File: config.mk
export PLATFORM = asap7
export DESIGN_NAME = stream_mux_nto1_flat
export DESIGN_NICKNAME = d
export VERILOG_FILES = /design/src/rtl/stream_mux_nto1_if.sv /design/src/rtl/stream_mux_nto1.sv /design/src/flat_wrapper.sv
export SDC_FILE = /design/constraint.sdc
export NUM_CORES = 1
export LEC_CHECK = 0
export ABC_AREA = 1
export BUFFER_PORTS_ARGS = -buffer_cell BUFx2_ASAP7_75t_R
export CORE_AREA = 1 1 7.6 7.8
export CORNER = TC
export CTS_BUF_LIST = BUFx4_ASAP7_75t_R BUFx8_ASAP7_75t_R
export CTS_CLUSTER_SIZE = 16
export DETAILED_ROUTE_END_ITERATION = 8
export DIE_AREA = 0 0 8.6 8.8
export PLACE_DENSITY = 0.69
export REMOVE_ABC_BUFFERS = 1
export SKIP_LAST_GASP = 1
export SLEW_MARGIN = 30
export SYNTH_ARGS = -nofsm -noshare
export SYNTH_HDL_FRONTEND = slang
export SYNTH_SLANG_ARGS = --single-unit
File: constraint.sdc
# times in ps, capacitances in fF
create_clock -name clk -period 620 [get_ports clk]
set_input_delay 62 -clock clk [delete_from_list [all_inputs] [get_ports clk]]
set_output_delay 62 -clock clk [all_outputs]
set_load 0.5 [all_outputs]
File: src/rtl/stream_mux_nto1_if.sv
// Handshake bundle for stream_mux_nto1: N producer streams in, one consumer stream out.
// The mux connects through the slave modport; producers and the consumer use master.
interface stream_mux_nto1_if #(
    parameter int WIDTH = 4,
    parameter int N     = 4,
    parameter int SEL_W = (N > 1) ? $clog2(N) : 1
);
    logic [N*WIDTH-1:0] in_data;
    logic [N-1:0]       in_valid;
    logic [N-1:0]       in_last;
    logic [N-1:0]       in_ready;
    logic [SEL_W-1:0]   sel;
    logic [WIDTH-1:0]   out_data;
    logic               out_valid;
    logic               out_last;
    logic               out_ready;
    logic [SEL_W-1:0]   grant;
    logic               locked;

    modport master (
        output in_data, in_valid, in_last, sel, out_ready,
        input  in_ready, out_data, out_valid, out_last, grant, locked
    );

    modport slave (
        input  in_data, in_valid, in_last, sel, out_ready,
        output in_ready, out_data, out_valid, out_last, grant, locked
    );
endinterface

File: src/rtl/stream_mux_nto1.sv
// Registered N-to-1 stream mux with valid/ready handshake. A channel is locked for a
// whole packet (through its last beat), chosen by external select or round-robin.
module stream_mux_nto1 #(
    parameter int WIDTH = 4,
    parameter int N     = 4,
    parameter int MODE  = 0,
    parameter int SEL_W = (N > 1) ? $clog2(N) : 1
) (
    input  logic             clk,
    input  logic             rst_n,
    stream_mux_nto1_if.slave bus
);
    localparam logic [0:0] ST_IDLE   = 1'b0;
    localparam logic [0:0] ST_LOCKED = 1'b1;

    logic [0:0]       state_q, state_d;
    logic [SEL_W-1:0] grant_q, grant_d;
    logic [SEL_W-1:0] rr_ptr_q, rr_ptr_d;
    logic [WIDTH-1:0] out_data_q, out_data_d;
    logic             out_valid_q, out_valid_d;
    logic             out_last_q, out_last_d;

    logic             pick_ok;
    logic [SEL_W-1:0] pick;
    logic             can_load;
    logic [N-1:0]     ready_c;
    logic [WIDTH-1:0] sel_data;
    logic             sel_last;
    logic             in_fire;

    // Channel to lock when leaving IDLE. A select value of N or more never matches.
    always_comb begin
        // NOTE: every signal written here gets a default first, so no path leaves it
        // unassigned and no latch is inferred.
        pick_ok = 1'b0;
        pick    = '0;
        if (MODE == 0) begin
            for (int i = 0; i < N; i++) begin
                if (bus.sel == SEL_W'(i) && bus.in_valid[i]) begin
                    pick_ok = 1'b1;
                    pick    = SEL_W'(i);
                end
            end
        end else begin
            for (int k = 1; k <= N; k++) begin
                automatic int idx = (int'(rr_ptr_q) + k) % N;
                if (!pick_ok && bus.in_valid[idx]) begin
                    pick_ok = 1'b1;
                    pick    = SEL_W'(idx);
                end
            end
        end
    end

    // in_ready is a function of state and out_ready only, never of in_valid.
    always_comb begin
        can_load = !out_valid_q || bus.out_ready;
        ready_c  = '0;
        sel_data = '0;
        sel_last = 1'b0;
        for (int i = 0; i < N; i++) begin
            if (grant_q == SEL_W'(i)) begin
                ready_c[i] = (state_q == ST_LOCKED) && can_load;
                sel_data   = bus.in_data[i*WIDTH +: WIDTH];
                sel_last   = bus.in_last[i];
            end
        end
        in_fire = |(ready_c & bus.in_valid);
    end

    always_comb begin
        state_d     = state_q;
        grant_d     = grant_q;
        rr_ptr_d    = rr_ptr_q;
        out_data_d  = out_data_q;
        out_valid_d = out_valid_q;
        out_last_d  = out_last_q;

        case (state_q)
            ST_IDLE: begin
                if (pick_ok) begin
                    grant_d = pick;
                    state_d = ST_LOCKED;
                end
            end
            default: begin
                if (in_fire && sel_last) begin
                    rr_ptr_d = grant_q;
                    state_d  = ST_IDLE;
                end
            end
        endcase

        // A reload in the same cycle as an output accept keeps out_valid high: no gap.
        if (in_fire) begin
            out_data_d  = sel_data;
            out_last_d  = sel_last;
            out_valid_d = 1'b1;
        end else if (out_valid_q && bus.out_ready) begin
            out_valid_d = 1'b0;
        end
    end

    // NOTE: registers take non-blocking assignments so every flop samples the values
    // from before the clock edge, independent of statement order.
    always_ff @(posedge clk or negedge rst_n) begin
        if (!rst_n) begin
            state_q     <= ST_IDLE;
            grant_q     <= '0;
            rr_ptr_q    <= SEL_W'(N - 1);
            out_data_q  <= '0;
            out_valid_q <= 1'b0;
            out_last_q  <= 1'b0;
        end else begin
            state_q     <= state_d;
            grant_q     <= grant_d;
            rr_ptr_q    <= rr_ptr_d;
            out_data_q  <= out_data_d;
            out_valid_q <= out_valid_d;
            out_last_q  <= out_last_d;
        end
    end

    assign bus.in_ready  = ready_c;
    assign bus.out_data  = out_data_q;
    assign bus.out_valid = out_valid_q;
    assign bus.out_last  = out_last_q;
    assign bus.grant     = grant_q;
    assign bus.locked    = (state_q == ST_LOCKED);
endmodule

File: src/flat_wrapper.sv
// flat-port wrapper written by rule: the top's interface ports become plain ports
module stream_mux_nto1_flat 
#(
    parameter int WIDTH = 4,
    parameter int N     = 4,
    parameter int MODE  = 0,
    parameter int SEL_W = (N > 1) ? $clog2(N) : 1
)
  (clk, rst_n, bus_in_data, bus_in_valid, bus_in_last, bus_sel, bus_out_ready, bus_in_ready, bus_out_data, bus_out_valid, bus_out_last, bus_grant, bus_locked);
  stream_mux_nto1_if #(.WIDTH(WIDTH), .N(N), .SEL_W(SEL_W)) bus_i ();
  input  logic clk;
  input  logic rst_n;
  input wire logic [$bits(bus_i.in_data)-1:0] bus_in_data;
  input wire logic [$bits(bus_i.in_valid)-1:0] bus_in_valid;
  input wire logic [$bits(bus_i.in_last)-1:0] bus_in_last;
  input wire logic [$bits(bus_i.sel)-1:0] bus_sel;
  input wire logic [$bits(bus_i.out_ready)-1:0] bus_out_ready;
  output wire logic [$bits(bus_i.in_ready)-1:0] bus_in_ready;
  output wire logic [$bits(bus_i.out_data)-1:0] bus_out_data;
  output wire logic [$bits(bus_i.out_valid)-1:0] bus_out_valid;
  output wire logic [$bits(bus_i.out_last)-1:0] bus_out_last;
  output wire logic [$bits(bus_i.grant)-1:0] bus_grant;
  output wire logic [$bits(bus_i.locked)-1:0] bus_locked;
  assign bus_i.in_data = bus_in_data;
  assign bus_i.in_valid = bus_in_valid;
  assign bus_i.in_last = bus_in_last;
  assign bus_i.sel = bus_sel;
  assign bus_i.out_ready = bus_out_ready;
  assign bus_in_ready = bus_i.in_ready;
  assign bus_out_data = bus_i.out_data;
  assign bus_out_valid = bus_i.out_valid;
  assign bus_out_last = bus_i.out_last;
  assign bus_grant = bus_i.grant;
  assign bus_locked = bus_i.locked;
  stream_mux_nto1 #(.WIDTH(WIDTH), .N(N), .MODE(MODE), .SEL_W(SEL_W)) u_core (.clk(clk), .rst_n(rst_n), .bus(bus_i));
endmodule
File: asap7_excerpts/config.mk
# Excerpt of asap7/config.mk
# The design's config.mk overrides what is set with ?=.
export DONT_USE_CELLS          = *x1p*_ASAP7* *xp*_ASAP7*
export DONT_USE_CELLS          += SDF* ICG*
export MIN_ROUTING_LAYER       ?= M2
export MIN_CLK_ROUTING_LAYER   ?= M4
export MAX_ROUTING_LAYER       ?= M7
File: asap7_excerpts/tech.lef
# Excerpt of asap7/lef/asap7_tech_1x_201209.lef
LAYER M2
  TYPE ROUTING ;
  DIRECTION HORIZONTAL ;
  WIDTH 0.018 ;
  PITCH 0.045 0.036 ;
END M2
LAYER M3
  TYPE ROUTING ;
  DIRECTION VERTICAL ;
  PITCH 0.036 ;
  WIDTH 0.018 ;
END M3
LAYER M4
  TYPE ROUTING ;
  DIRECTION HORIZONTAL ;
  PITCH 0.048 ;
  WIDTH 0.024 ;
END M4
LAYER M5
  TYPE ROUTING ;
  DIRECTION VERTICAL ;
  PITCH 0.048 ;
  WIDTH 0.024 ;
END M5
LAYER M6
  TYPE ROUTING ;
  DIRECTION HORIZONTAL ;
  PITCH 0.064 ;
  WIDTH 0.032 ;
END M6
LAYER M7
  TYPE ROUTING ;
  DIRECTION VERTICAL ;
  PITCH 0.064 ;
  WIDTH 0.032 ;
  TYPE ROUTING ;
  DIRECTION VERTICAL ;
END M7
# Excerpt of asap7/lef/asap7sc7p5t_28_R_1x_220121a.lef
SITE asap7sc7p5t
  CLASS CORE ;
  SIZE 0.054 BY 0.270 ;
END asap7sc7p5t
File: asap7_excerpts/setRC.tcl
# Excerpt of asap7/setRC.tcl
# Resistance in kohm and capacitance in fF, per um of wire. Final timing uses extracted values instead.
set_layer_rc -layer M2 -resistance 4.62311E-02 -capacitance 1.84542E-01
set_layer_rc -layer M3 -resistance 3.63251E-02 -capacitance 1.53955E-01
set_layer_rc -layer M4 -resistance 2.03083E-02 -capacitance 1.89434E-01
set_layer_rc -layer M5 -resistance 1.93005E-02 -capacitance 1.71593E-01
set_layer_rc -layer M6 -resistance 1.18619E-02 -capacitance 1.76146E-01
set_layer_rc -layer M7 -resistance 1.25311E-02 -capacitance 1.47030E-01
set_wire_rc -signal -resistance 3.23151E-02 -capacitance 1.73323E-01
set_wire_rc -clock -resistance 5.13971E-02 -capacitance 1.44549E-01
File: asap7_excerpts/cells.lib
/* An excerpt, not the whole library; the values are those that the flow read. It holds, for a
   selection of cell families, the type with the most instances after synthesis of the first run.
   Some cells of the worst setup path after layout of the first run are included. Delay tables are
   given for some arcs of that path, cut to the rows and columns near its slews and loads. Where
   several tables fit an arc's edges, the slowest sets its delay; tables that set no delay on this
   path are left out. Further tables are examples, with their first few index points only. All files
   have the units and conditions of the first. Other cells, attributes and tables are omitted. */
/* asap7/lib/NLDM/asap7sc7p5t_INVBUF_RVT_TT_nldm_220122.lib.gz */
library (asap7sc7p5t_INVBUF_RVT_TT_nldm_211120) {
  delay_model : table_lookup;
  capacitive_load_unit (1,ff);
  leakage_power_unit : "1pW";
  time_unit : "1ps";
  voltage_unit : "1V";
  input_threshold_pct_fall : 50;
  input_threshold_pct_rise : 50;
  nom_temperature : 25;
  nom_voltage : 0.7;
  output_threshold_pct_fall : 50;
  output_threshold_pct_rise : 50;
  slew_lower_threshold_pct_fall : 10;
  slew_lower_threshold_pct_rise : 10;
  slew_upper_threshold_pct_fall : 90;
  slew_upper_threshold_pct_rise : 90;
  operating_conditions (PVT_0P7V_25C) {
    process : 1;
    temperature : 25;
    voltage : 0.7;
  }
  lu_table_template (delay_template_7x7_x1) {
    variable_1 : input_net_transition;
    variable_2 : total_output_net_capacitance;
  }
  power_lut_template (power_template_7x7_x1) {
    variable_1 : input_transition_time;
    variable_2 : total_output_net_capacitance;
  }
  cell (BUFx2_ASAP7_75t_R) {
    area : 0.0729;
    pin (Y) {
      direction : output;
      function : "A";
      timing () {
        related_pin : "A";
        timing_sense : positive_unate;
        timing_type : combinational;
        cell_rise (delay_template_7x7_x1) {
          index_1 ("20, 40");
          index_2 ("1.44, 2.88");
          values ( \
            "22.2077, 25.515", \
            "27.6291, 31.04" \
          );
        }
      }
    }
    pin (A) {
      direction : input;
      capacitance : 0.534279;
    }
  }
  cell (INVx1_ASAP7_75t_R) {
    area : 0.04374;
    leakage_power () {
      value : 51.1588;
    }
    pin (Y) {
      direction : output;
      function : "!A";
      internal_power () {
        related_pin : "A";
        rise_power (power_template_7x7_x1) {
          index_1 ("5, 10, 20");
          index_2 ("0.72, 1.44, 2.88");
          values ( \
            "0.121576, 0.124757, 0.126906", \
            "0.116237, 0.119238, 0.120157", \
            "0.114365, 0.116262, 0.120033" \
          );
        }
      }
    }
    pin (A) {
      direction : input;
      capacitance : 0.619928;
    }
  }
  cell (INVx8_ASAP7_75t_R) {
    area : 0.1458;
    pin (Y) {
      direction : output;
      function : "!A";
      timing () {
        related_pin : "A";
        timing_sense : negative_unate;
        timing_type : combinational;
        cell_rise (delay_template_7x7_x1) {
          index_1 ("80, 160");
          index_2 ("5.76, 11.52");
          values ( \
            "20.4107, 27.5609", \
            "27.4588, 37.3841" \
          );
        }
      }
    }
    pin (A) {
      direction : input;
      capacitance : 4.61057;
    }
  }
}
/* asap7/lib/NLDM/asap7sc7p5t_OA_RVT_TT_nldm_211120.lib.gz */
library (asap7sc7p5t_OA_RVT_TT_nldm_211120) {
  lu_table_template (delay_template_7x7_x1) {
    variable_1 : input_net_transition;
    variable_2 : total_output_net_capacitance;
  }
  power_lut_template (power_template_7x7_x1) {
    variable_1 : input_transition_time;
    variable_2 : total_output_net_capacitance;
  }
  cell (OAI21x1_ASAP7_75t_R) {
    area : 0.11664;
    leakage_power () {
      value : 140.085;
    }
    pin (Y) {
      direction : output;
      function : "(!A1 * !A2) + (!B)";
      timing () {
        related_pin : "B";
        timing_sense : negative_unate;
        timing_type : combinational;
        when : "(!A1 * A2)";
        cell_fall (delay_template_7x7_x1) {
          index_1 ("5, 10, 20");
          index_2 ("5.76, 11.52, 23.04");
          values ( \
            "22.8155, 39.2879, 71.8663", \
            "24.424, 40.7615, 73.4679", \
            "27.5656, 44.0847, 76.5652" \
          );
        }
      }
      internal_power () {
        related_pin : "B";
        when : "(!A1 * A2)";
        rise_power (power_template_7x7_x1) {
          index_1 ("5, 10");
          index_2 ("0.72, 1.44, 2.88");
          values ( \
            "0.340016, 0.343668, 0.349536", \
            "0.330112, 0.336726, 0.33913" \
          );
        }
      }
    }
    pin (A1) {
      direction : input;
      capacitance : 1.1124;
    }
    pin (A2) {
      direction : input;
      capacitance : 0.952497;
    }
    pin (B) {
      direction : input;
      capacitance : 1.25069;
    }
  }
}
/* asap7/lib/NLDM/asap7sc7p5t_SEQ_RVT_TT_nldm_220123.lib */
library (asap7sc7p5t_SEQ_RVT_TT_nldm_220123) {
  lu_table_template (delay_template_7x7) {
    variable_1 : input_net_transition;
    variable_2 : total_output_net_capacitance;
  }
  cell (DFFASRHQNx1_ASAP7_75t_R) {
    area : 0.37908;
    pin (QN) {
      direction : output;
      function : "IQN";
      timing () {
        related_pin : "CLK";
        timing_sense : non_unate;
        timing_type : rising_edge;
        cell_fall (delay_template_7x7) {
          index_1 ("10, 20, 40");
          index_2 ("2.88, 5.76, 11.52, 23.04");
          values ( \
            "68.9454, 82.3745, 103.994, 142.767", \
            "72.3062, 85.7377, 107.359, 146.133", \
            "77.9739, 91.4094, 113.046, 151.79" \
          );
        }
      }
    }
    pin (CLK) {
      direction : input;
      capacitance : 0.462899;
    }
    pin (D) {
      direction : input;
      capacitance : 0.561679;
    }
    pin (RESETN) {
      direction : input;
      capacitance : 0.73979;
    }
    pin (SETN) {
      direction : input;
      capacitance : 1.07945;
    }
    ff (IQN,IQNN) {
      clear : "!SETN";
      clocked_on : "CLK";
      next_state : "!D";
      preset : "!RESETN";
    }
  }
}
/* asap7/lib/NLDM/asap7sc7p5t_SIMPLE_RVT_TT_nldm_211120.lib.gz */
library (asap7sc7p5t_SIMPLE_RVT_TT_nldm_211120) {
  lu_table_template (delay_template_7x7_x1) {
    variable_1 : input_net_transition;
    variable_2 : total_output_net_capacitance;
  }
  cell (NOR2x1_ASAP7_75t_R) {
    area : 0.08748;
    leakage_power () {
      value : 82.0628;
    }
    pin (Y) {
      direction : output;
      function : "(!A * !B)";
    }
    pin (A) {
      direction : input;
      capacitance : 1.00136;
    }
    pin (B) {
      direction : input;
      capacitance : 1.01718;
    }
  }
  cell (NOR2x2_ASAP7_75t_R) {
    area : 0.1458;
    pin (Y) {
      direction : output;
      function : "(!A * !B)";
      timing () {
        related_pin : "B";
        timing_sense : negative_unate;
        timing_type : combinational;
        cell_rise (delay_template_7x7_x1) {
          index_1 ("40, 80, 160");
          index_2 ("2.88, 5.76, 11.52");
          values ( \
            "20.4957, 27.949, 39.6375", \
            "26.5314, 36.6688, 52.0416", \
            "34.1195, 47.5992, 68.4126" \
          );
        }
      }
    }
    pin (A) {
      direction : input;
      capacitance : 1.93079;
    }
    pin (B) {
      direction : input;
      capacitance : 2.05083;
    }
  }
}
# Use of the excerpt's cells after synthesis of the first run

Cells by type:

| cell type        | number | area of all instances (µm²) |
|---|---|---|
| INVx1            | 23     | 1.006 |
| OAI21x1          | 11     | 1.283 |
| NOR2x1           | 10     | 0.875 |
| DFFASRHQNx1      | 9      | 3.412 |
| NOR2x2           | 4      | 0.583 |
| INVx8            | 1      | 0.146 |
| other types (17) | 59     | 7.203 |
| total            | 117    | 14.507 |

# Cell delays on the worst setup path of the routed design of the first run

Loads are pin plus wire capacitance. Wire resistance can move a delay away from a plain table lookup.

Path kind: register to output
Clock arrival at the launching flip-flop: 46.5 ps

Arc by arc:

| cell type   | timing arc | transitions  | input wire delay (ps) | slew at the input (ps) | fanout | output load (fF) | cell delay (ps) | arrival at the output (ps) |
|---|---|---|---|---|---|---|---|---|
| DFFASRHQNx1 | CLK -> QN  | rise -> fall | 0.0                   | 14.5                   | 5      | 9.54             | 97.6            | 144.1 |
| INVx8       | A -> Y     | fall -> rise | 0.6                   | 84.9                   | 2      | 1.93             | 16.0            | 160.7 |
| OAI21x1     | B -> Y     | rise -> fall | 0.1                   | 18.6                   | 8      | 12.96            | 46.2            | 207.1 |
| NOR2x2      | B -> Y     | fall -> rise | 2.5                   | 89.7                   | 2      | 3.08             | 28.0            | 237.6 |
| BUFx2       | A -> Y     | rise -> rise | 0.5                   | 35.6                   | 1      | 0.70             | 24.7            | 262.8 |

Data arrival time: 262.8 ps
Required time: 558.0 ps
Path slack: 295.2 ps

==> metrics.txt, run 1 <==
R2R depth 6; M3 WL 112 µm; Die Width 8.600 µm; number of buffers created by CTS 3; starting density of the core 34.26%; clk_skew 1.568 ps; Seq cells post-synth 9; Internal 94.71 µW; r2r endpoint u_core.bus.out_valid; fin nets 197; Setup crit end kind primary output; routed vias/inst 5.019; Mapped Cells 117; crit-path cells INVx8, OAI21x1, NOR2x2, BUFx2; Resized Gates After CTS 0; Finished Cell Area 19.10 µm²; Sw Pwr 92.98 µW; CP Launch Type flop; DRT iter0 DRCs 15; # IOs 42; mean post-synth cell area 0.1240 µm²; Total Wirelength 283 µm; worst-margin pin slew 124.4 ps; Placed Area 18.69 µm²; Crit path largest cell delay 98 ps; HPWL after DPL 261.8 µm; most frequent cells in the layout BUFx2 (41), INVx1 (23), OAI21x1 (11); Ys Warns 1; routed length on M4 30 µm; Max-Slew Margin vs Limit 61.11%; status completed; clk sinks 9; wire length per cell 1.316 µm; clock root buffer BUFx4; crit path time final 324.8 ps; largest net degree at the start of global routing 12; Core Area 42.34 µm²; first-pass GRT wire length 478 µm; drt pass-1 iters 2; post-detailed-route count of antenna-violating nets 0; GRT Residual Overflow 0; synth unique cells 23; Die Area 75.68 µm²; Slew Viols, Final 0; CTS Buffer Depth 2; H-tree Lvls 1; Final period util 52.39%; Final setup viols 0; clock slew at reported path FFs 14 ps; drt drc 0; CP max stage cell DFFASRHQNx1; Reg power frac 22.3%; Final Hold Viols 0; area grow syn2layout 31.66%; vias in the first global route 1065; Setup Buffers After CTS 0; fmax 3.079 GHz; Combinational Power Share 68.4%; CTS tree built; Max-cap violations 0; WL M2 113 µm; Final Wtd Congestion 0.4816; vias 1079; hold buffer count at cts 0; Seq/Total Area, Yosys 23.52%; register area 3.412 µm²; multi-input logic area 9.185 µm²; switching part of the total 49.53%; CP max FO 8; worst reg2reg startpoint u_core.bus.locked; fillcell total 251; worst setup path class reg -> out; pwr dens 9827 nW/µm²; Chip Height 8.800 µm; setup TNS 0 ps; Clock power frac 9.3%; Pleak 0.01297 µW; Tot GR Track Use 5.027%; commonest non-fill, non-tap cell in the layout BUFx2; share of layout cells above drive strength 1 42.51%; number of diodes 0; unrepaired setup endpoints after global routing no; Port Buffers 41; # rows 24; Worst IR Drop VDD 1608 µV; reg2reg setup slack 337 ps; Mapped Area 14.51 µm²; Hold WC Path Type in -> async; latest clock arrival within the worst-skew pair 47 ps; Critical Path AT 263 ps; worst path required time 558 ps
-- metal layers --
layer  track usage (%)  share of wire (%)  vias to the layer above
M7                   0                  0                        -
M6                   0                  0                        0
M5               3.506                9.5                        0
M4               1.877                 11                       21
M3               8.228                 40                       58
M2               11.29                 40                      539
M1                   -                  -                      461
-- how the worst max path moves through the flow --
stage | start | endpoint | cells past startpoint
final | u_core.bus.locked | bus_in_ready[3] | 4
after global routing | u_core.bus.locked | bus_in_ready[3] | 4
after detailed placement | u_core.bus.locked | u_core.bus.out_valid | 6
after CTS | u_core.bus.locked | bus_in_ready[3] | 4
after global placement | u_core.bus.locked | u_core.bus.out_valid | 6
after floorplan | u_core.bus.locked | u_core.bus.out_valid | 6
-- worst max-delay path, delay by kind of cell (launching register included) --
family | cells | cell delay (ps)
flip-flops | 1 | 98
AO/OA/AOI/OAI | 1 | 46
buffers and inverters | 2 | 41
AND/OR/NAND/NOR | 1 | 28
-- stage by stage --
stage,utilization (%),hold slack [ps],setup slack [ps],std cells,power (µW)
finish,45.11,13.08,295.2,215,187.7
global route,45.11,12.98,286.1,215,197.1
CTS,45.11,13.00,293.5,215,189.8
detailed placement,44.15,57.31,338.2,211,172.3
global placement,44.15,56.52,339.9,211,171.6
floorplan,-,40.84,353.4,122,145.6
-- flip-flops by register name, indices dropped and copies added (netlist names) --
register,flops
u_core.bus.grant,2
u_core.bus.out_valid,1
u_core.bus.out_last,1
u_core.bus.locked,1
u_core.bus.out_data,4
-- layout make-up --
cell class / count / share of cell area, %
tap: 48 / 7.328
tie: 9 / 2.061
sequential: 9 / 17.86
clock buffer: 4 / 2.137
multi-input combinational: 78 / 48.09
timing repair buffer: 41 / 15.65
inverter: 26 / 6.870
-- kinds of logic after synthesis --
family,synth area share (%)
flops,23.52
buf+inv,12.86
other cells,0.3015
simple gates,36.88
compound gates,26.43
-- cell usage after synthesis --
cell	n	area, µm²
NAND2x2	9	1.312
AOI21x1	8	0.9331
NOR3x1	4	0.6415
NAND3x1	5	0.8019
OAI21x1	11	1.283
DFFASRHQNx1	9	3.412
NOR2x2	4	0.5832
AOI22x1	4	0.5832
AND3x1	3	0.2624
BUFx6f	2	0.2916
BUFx12f	1	0.2624
OAI22x1	1	0.1458
AO21x2	1	0.1021
AO21x1	2	0.1750
TIEHIx1	1	0.04374
AND2x2	3	0.2624
OA21x2	6	0.6124
NOR2x1	10	0.8748
INVx4	1	0.08748
INVx3	1	0.07290
INVx8	1	0.1458
NAND2x1	7	0.6124
INVx1	23	1.006
-- power by group through the flow --
stage	logic, µW	registers, µW	clock network, µW
after floorplan	104	41.4	0
after global placement	129	42.3	0
after detailed placement	130	42.5	0
after CTS	130	42.0	17.6
after global routing	136	42.7	18.4
final	128	41.8	17.5
(Power assumes the default switching activity.)
==> run 2, diff against run 1 <==
clock period = 300 ps   (was 620 ps; I/O delays follow)
==> run 2 against run 1 <==
Against the previous run:
- clock power grew 110%
- critical path depth is the same
- sequential power grew 95%
- final cell count up 2.8%
- global-route usage rose by 0.20 points
- total power rose by 110%
- non-clock buffer count increased by 6
- design area increased by 2.6%
- critical path type unchanged
- highest routed layer unchanged
==> metrics.txt, run 2 (synthesized netlist as in run 1, its figures left out) <==
Port Buffers 41; GRT Residual Overflow 0; drt drc 0; most frequent cells in the layout BUFx2 (43), INVx1 (23), OAI21x1 (11); vias in the first global route 1089; drt pass-1 iters 2; H-tree Lvls 1; Chip Height 8.800 µm; Pleak 0.01358 µW; Worst IR Drop VDD 3771 µV; latest clock arrival within the worst-skew pair 47 ps; Placement Setup Slack 37.48 ps; CTS tree built; starting density of the core 34.26%; unrepaired setup endpoints after global routing no; Final period util 90.60%; pwr dens 20410 nW/µm²; Max-cap violations 0; GR M3 Demand/Resource 8.059%; Resized Gates After CTS 0; routed vias/inst 4.914; Final setup viols 0; post-detailed-route count of antenna-violating nets 0; area grow syn2layout 35.08%; clock slew at reported path FFs 15 ps; setup TNS 0 ps; Max-Slew Margin vs Limit 61.86%; largest net degree at the start of global routing 10; commonest non-fill, non-tap cell in the layout BUFx2; status completed; Core Area 42.34 µm²; share of layout cells above drive strength 1 44.51%; Final Wtd Congestion 0.4839; Total Wirelength 297 µm; DRT iter0 DRCs 11; HPWL after DPL 265.7 µm; clock root buffer BUFx4; max reg flops 4; CTS Buffer Depth 2; Tot GR Track Use 5.228%; worst path required time 270 ps; Setup Buffers After CTS 0; Final Hold Viols 0; first-pass GRT wire length 491 µm; CP Launch Type flop; crit path time final 271.8 ps; Top Usage Layer GRT M2; Slew Viols, Final 0; clk sinks 9; fillcell total 253; clk_skew 2.021 ps; M4 Track Usage GR 1.823%; Hold WC Path Type in -> async; Die Area 75.68 µm²; Setup crit end kind primary output; # IOs 42; number of diodes 0; CP max FO 8; wire length per cell 1.344 µm; vias 1086; number of buffers created by CTS 3; # rows 24; worst-margin pin slew 122.0 ps; fin nets 203; Critical Path AT 242 ps; worst setup path class reg -> out; GRT M2 Usage 12.06%; Worst Slack Setup Final 28.19 ps; Die Width 8.600 µm; fmax 3.679 GHz
## run 2: cell types whose count changed in the layout (fill, tap and decap cells not counted)
| cell | previous run | this run |
|---|---|---|
| BUFx2 | 41 | 43 |
| BUFx3 | 0 | 4 |
## run 2: final cells by class
class	instances	area [µm²]	area share, %
Clock buffer	4	0.4082	2.083
Inverter	26	1.312	6.696
Multi-Input combinational cell	78	9.185	46.88
Sequential cell	9	3.412	17.41
Tap cell	48	1.400	7.143
Tie cell	9	0.3937	2.009
Timing Repair Buffer	47	3.485	17.78
## run 2: metal layers
metal / vias to the layer above / wire length [µm] / part of all wire [%]
M1: 473 / - / -
M2: 535 / 127 / 43
M3: 57 / 114 / 38
M4: 21 / 25 / 8.4
M5: 0 / 30 / 10
M6: 0 / 0 / 0
M7: - / 0 / 0
## run 2: worst max-delay path, stage by stage (launching register included)
cell         delay, ps
DFFASRHQNx1         82
INVx8               13
OAI21x1             45
NOR2x2              27
BUFx2               24
## run 2: power by group
| group | internal (µW) | switching (µW) |
|---|---|---|
| clock | 23.7 | 13.1 |
| sequential | 62.8 | 18.7 |
| combinational | 119 | 163 |
## run 2: worst paths after layout
path / slack (ps) / from / cells past startpoint / endpoint
hold reg to reg: 56 / u_core.bus.out_data[0] / 1 / u_core.bus.out_data[0]
max in group asynchronous: 275 / rst_n / 3 / u_core.bus.out_data[1]
min in group clk: 17 / bus_out_ready / 3 / u_core.bus.out_valid
hold / removal: 12 / rst_n / 3 / u_core.bus.out_last
setup reg to reg: 38 / u_core.bus.locked / 6 / u_core.bus.out_valid
setup / recovery: 28 / u_core.bus.locked / 4 / bus_in_ready[3]
## run 2: per-stage QoR
step	instances	area (µm²)	hold WS (ps)	util [%]	total power (µW)
after floorplan	122	14.30	8.837	-	300.9
final	221	19.60	11.61	46.28	400.0
after CTS	221	19.60	12.70	46.28	404.0
after detailed placement	215	19.04	32.68	44.97	366.7
after global placement	215	19.04	32.12	44.97	365.3
after global routing	221	19.60	13.72	46.28	419.4
## run 2: timing repair
| action | in CTS | in global routing |
|---|---|---|
| hold buffers | 2 | 0 |
| endpoints found under the hold margin | 9 | 0 |
| setup endpoints to repair | 0 | 0 |
==> run 3, diff against run 2 <==
ABC_AREA = default   (was 1)
CORE_AREA = 1 1 6.7 6.9   (was 1 1 7.6 7.8)
DIE_AREA = 0 0 7.7 7.9   (was 0 0 8.6 8.8)
PLACE_DENSITY = 0.72   (was 0.69)
==> run 3 against run 2 <==
Against the previous run:
- synthesized cell count fell by 19%
- first-iteration DRC count is 150% higher
- fmax grew 1.9%
- count of clock-buffer cells in the layout unchanged
- register-to-register slack improved by 9 ps
- largest power group unchanged
==> metrics.txt, run 3 <==
Mapped Area 10.70 µm²; CTS tree built; Die Area 60.83 µm²; crit path time final 266.8 ps; WL M2 80 µm; Port Buffers 41; Final setup viols 0; post-detailed-route count of antenna-violating nets 0; GRT Residual Overflow 0; Slew Viols, Final 0; # IOs 42; area grow syn2layout 47.68%; fin nets 180; pwr dens 19090 nW/µm²; synth unique cells 23; clk_skew 1.244 ps; clock root buffer BUFx4; asr flop ratio synth 100.0%; unrepaired setup endpoints after global routing no; DRT iter0 DRCs 27; Seq/Total Area, Yosys 31.88%; starting density of the core 33.29%; vias in the first global route 1065; number of diodes 0; top-count cell post-synth INVx1; beginning of the critical path u_core.bus.grant[0]; wire length per cell 1.339 µm; Seq cells post-synth 9; drt drc 0; final hold slack 12.70 ps; clock slew at reported path FFs 14 ps; CTS Buffer Depth 2; Placement Setup Slack 40.92 ps; Total Wirelength 257 µm; Ys Warns 1; M3 WL 125 µm; number of buffers created by CTS 3; Crit path largest cell delay 81 ps; worst path required time 270 ps; Setup Buffers After CTS 0; worst reg2reg startpoint u_core.bus.grant[0]; routed vias/inst 5.083; Worst Slack Setup Final 33.19 ps; worst-margin pin slew 60.65 ps; Chip Height 7.900 µm; first-pass GRT wire length 426 µm; Setup crit end kind primary output; mean post-synth cell area 0.1127 µm²; H-tree Lvls 1; # rows 21; crit-path cells BUFx3, OR4x1, INVx1, BUFx2; top post-synthesis cells by area DFFASRHQNx1 (32%), OA211x2 (13%), NAND2x1 (9.8%), INVx1 (9.4%), OAI21x1 (5.4%); vias 976; Final Wtd Congestion 0.4574; routed length on M4 27 µm; post-synth top area share 31.88%; HPWL after DPL 227.2 µm; status completed; drt pass-1 iters 3; Tot GR Track Use 5.544%; Pleak 0.01059 µW; share of layout cells above drive strength 1 48.00%; Primary FF master, synth DFFASRHQNx1; CP Launch Type flop; most frequent cells in the layout BUFx2 (43), INVx1 (23), NAND2x1 (12), OA211x2 (12); Worst IR Drop VDD 9654 µV; Die Width 7.700 µm; Hold WC Path Type in -> async; post-layout util 49.16%; Max-Slew Margin vs Limit 81.05%; CP max FO 11; Final Hold Viols 0; CP max stage cell DFFASRHQNx1; largest net degree at the start of global routing 12; cell taking the most area after synthesis DFFASRHQNx1; Max-cap violations 0; Synth top cells by count INVx1 (23), NAND2x1 (12), OA211x2 (12); worst setup path class reg -> out; max reg flops 4; setup TNS 0 ps; commonest non-fill, non-tap cell in the layout BUFx2; Mapped Cells 95; fmax 3.748 GHz; Critical Path AT 237 ps; Core Area 32.15 µm²; Final period util 88.94%; latest clock arrival within the worst-skew pair 46 ps; clk sinks 9
[run 3: cell count changes after synthesis, moves of 4 or more]
cell and change:
NAND3x1 -5, OA211x2 +12, OA21x2 -5, AOI22x1 -4, AOI21x1 -5, NOR2x2 -4, OR3x1 +6, NOR3x1 -4
NAND2x1 +5, NOR2x1 -8, OAI21x1 -6, NAND2x2 -9
[run 3: timing repair]
item,4_1_cts,5_1_grt
hold buffers,2,0
endpoints found under the hold margin,9,0
resized for setup,0,0
[run 3: logic make-up (layout without fill, tap and decap cells)]
group / Yosys count / count (layout) / synth area share [%]
and+or+nand+nor: 29 / 29 / 24.11
buffers and inverters: 29 / 76 / 13.90
AOI/OAI and AO/OA: 27 / 27 / 29.70
DFF: 9 / 9 / 31.88
other: 1 / 9 / 0.4087
[run 3: stage by stage]
stage                     cells  power [µW]  instance area (µm²)
after floorplan              99       206.7                10.69
after global placement      186       264.6                15.25
after detailed placement    186       267.1                15.25
after CTS                   192       303.1                15.80
after global routing        192       316.0                15.80
final                       192       301.7                15.80
[run 3: final timing paths]
path                                           to  slack [ps]  cells after the start
max                               bus_in_ready[3]          33                      4
min                          u_core.bus.out_valid          13                      3
max reg2reg                u_core.bus.out_data[1]          47                      5
min reg2reg                u_core.bus.out_data[0]          56                      1
max in group asynchronous     u_core.bus.grant[0]         276                      3
min in group clk              u_core.bus.grant[1]          14                      3
[run 3: layout make-up]
cell class | instances | area (µm²)
clock buffers | 4 | 0.4082
fillers | 178 | 16.34
inverters | 25 | 1.123
multi-input cells | 56 | 5.759
flip-flops and latches | 9 | 3.412
well taps | 42 | 1.225
tie cells | 9 | 0.3937
repair buffers | 47 | 3.485
[run 3: power breakdown]
part | switching (µW) | internal (µW)
Clock | 11.8 | 23.7
Combinational | 86.5 | 96.6
Sequential | 19.4 | 63.7
[run 3: per-layer routing]
layer,part of all wire (%),up-vias,GRT usage (%)
M6,0,0,0
M3,49,68,11.93
M7,0,-,0
M4,11,26,1.914
M5,8.9,0,3.321
M2,31,471,9.901
M1,-,411,-
[run 3: worst max-delay path, delay by kind of cell (launching register included)]
family / cells / cell delay, ps
buf+inv: 3 / 68
flops: 1 / 81
simple gates: 1 / 41
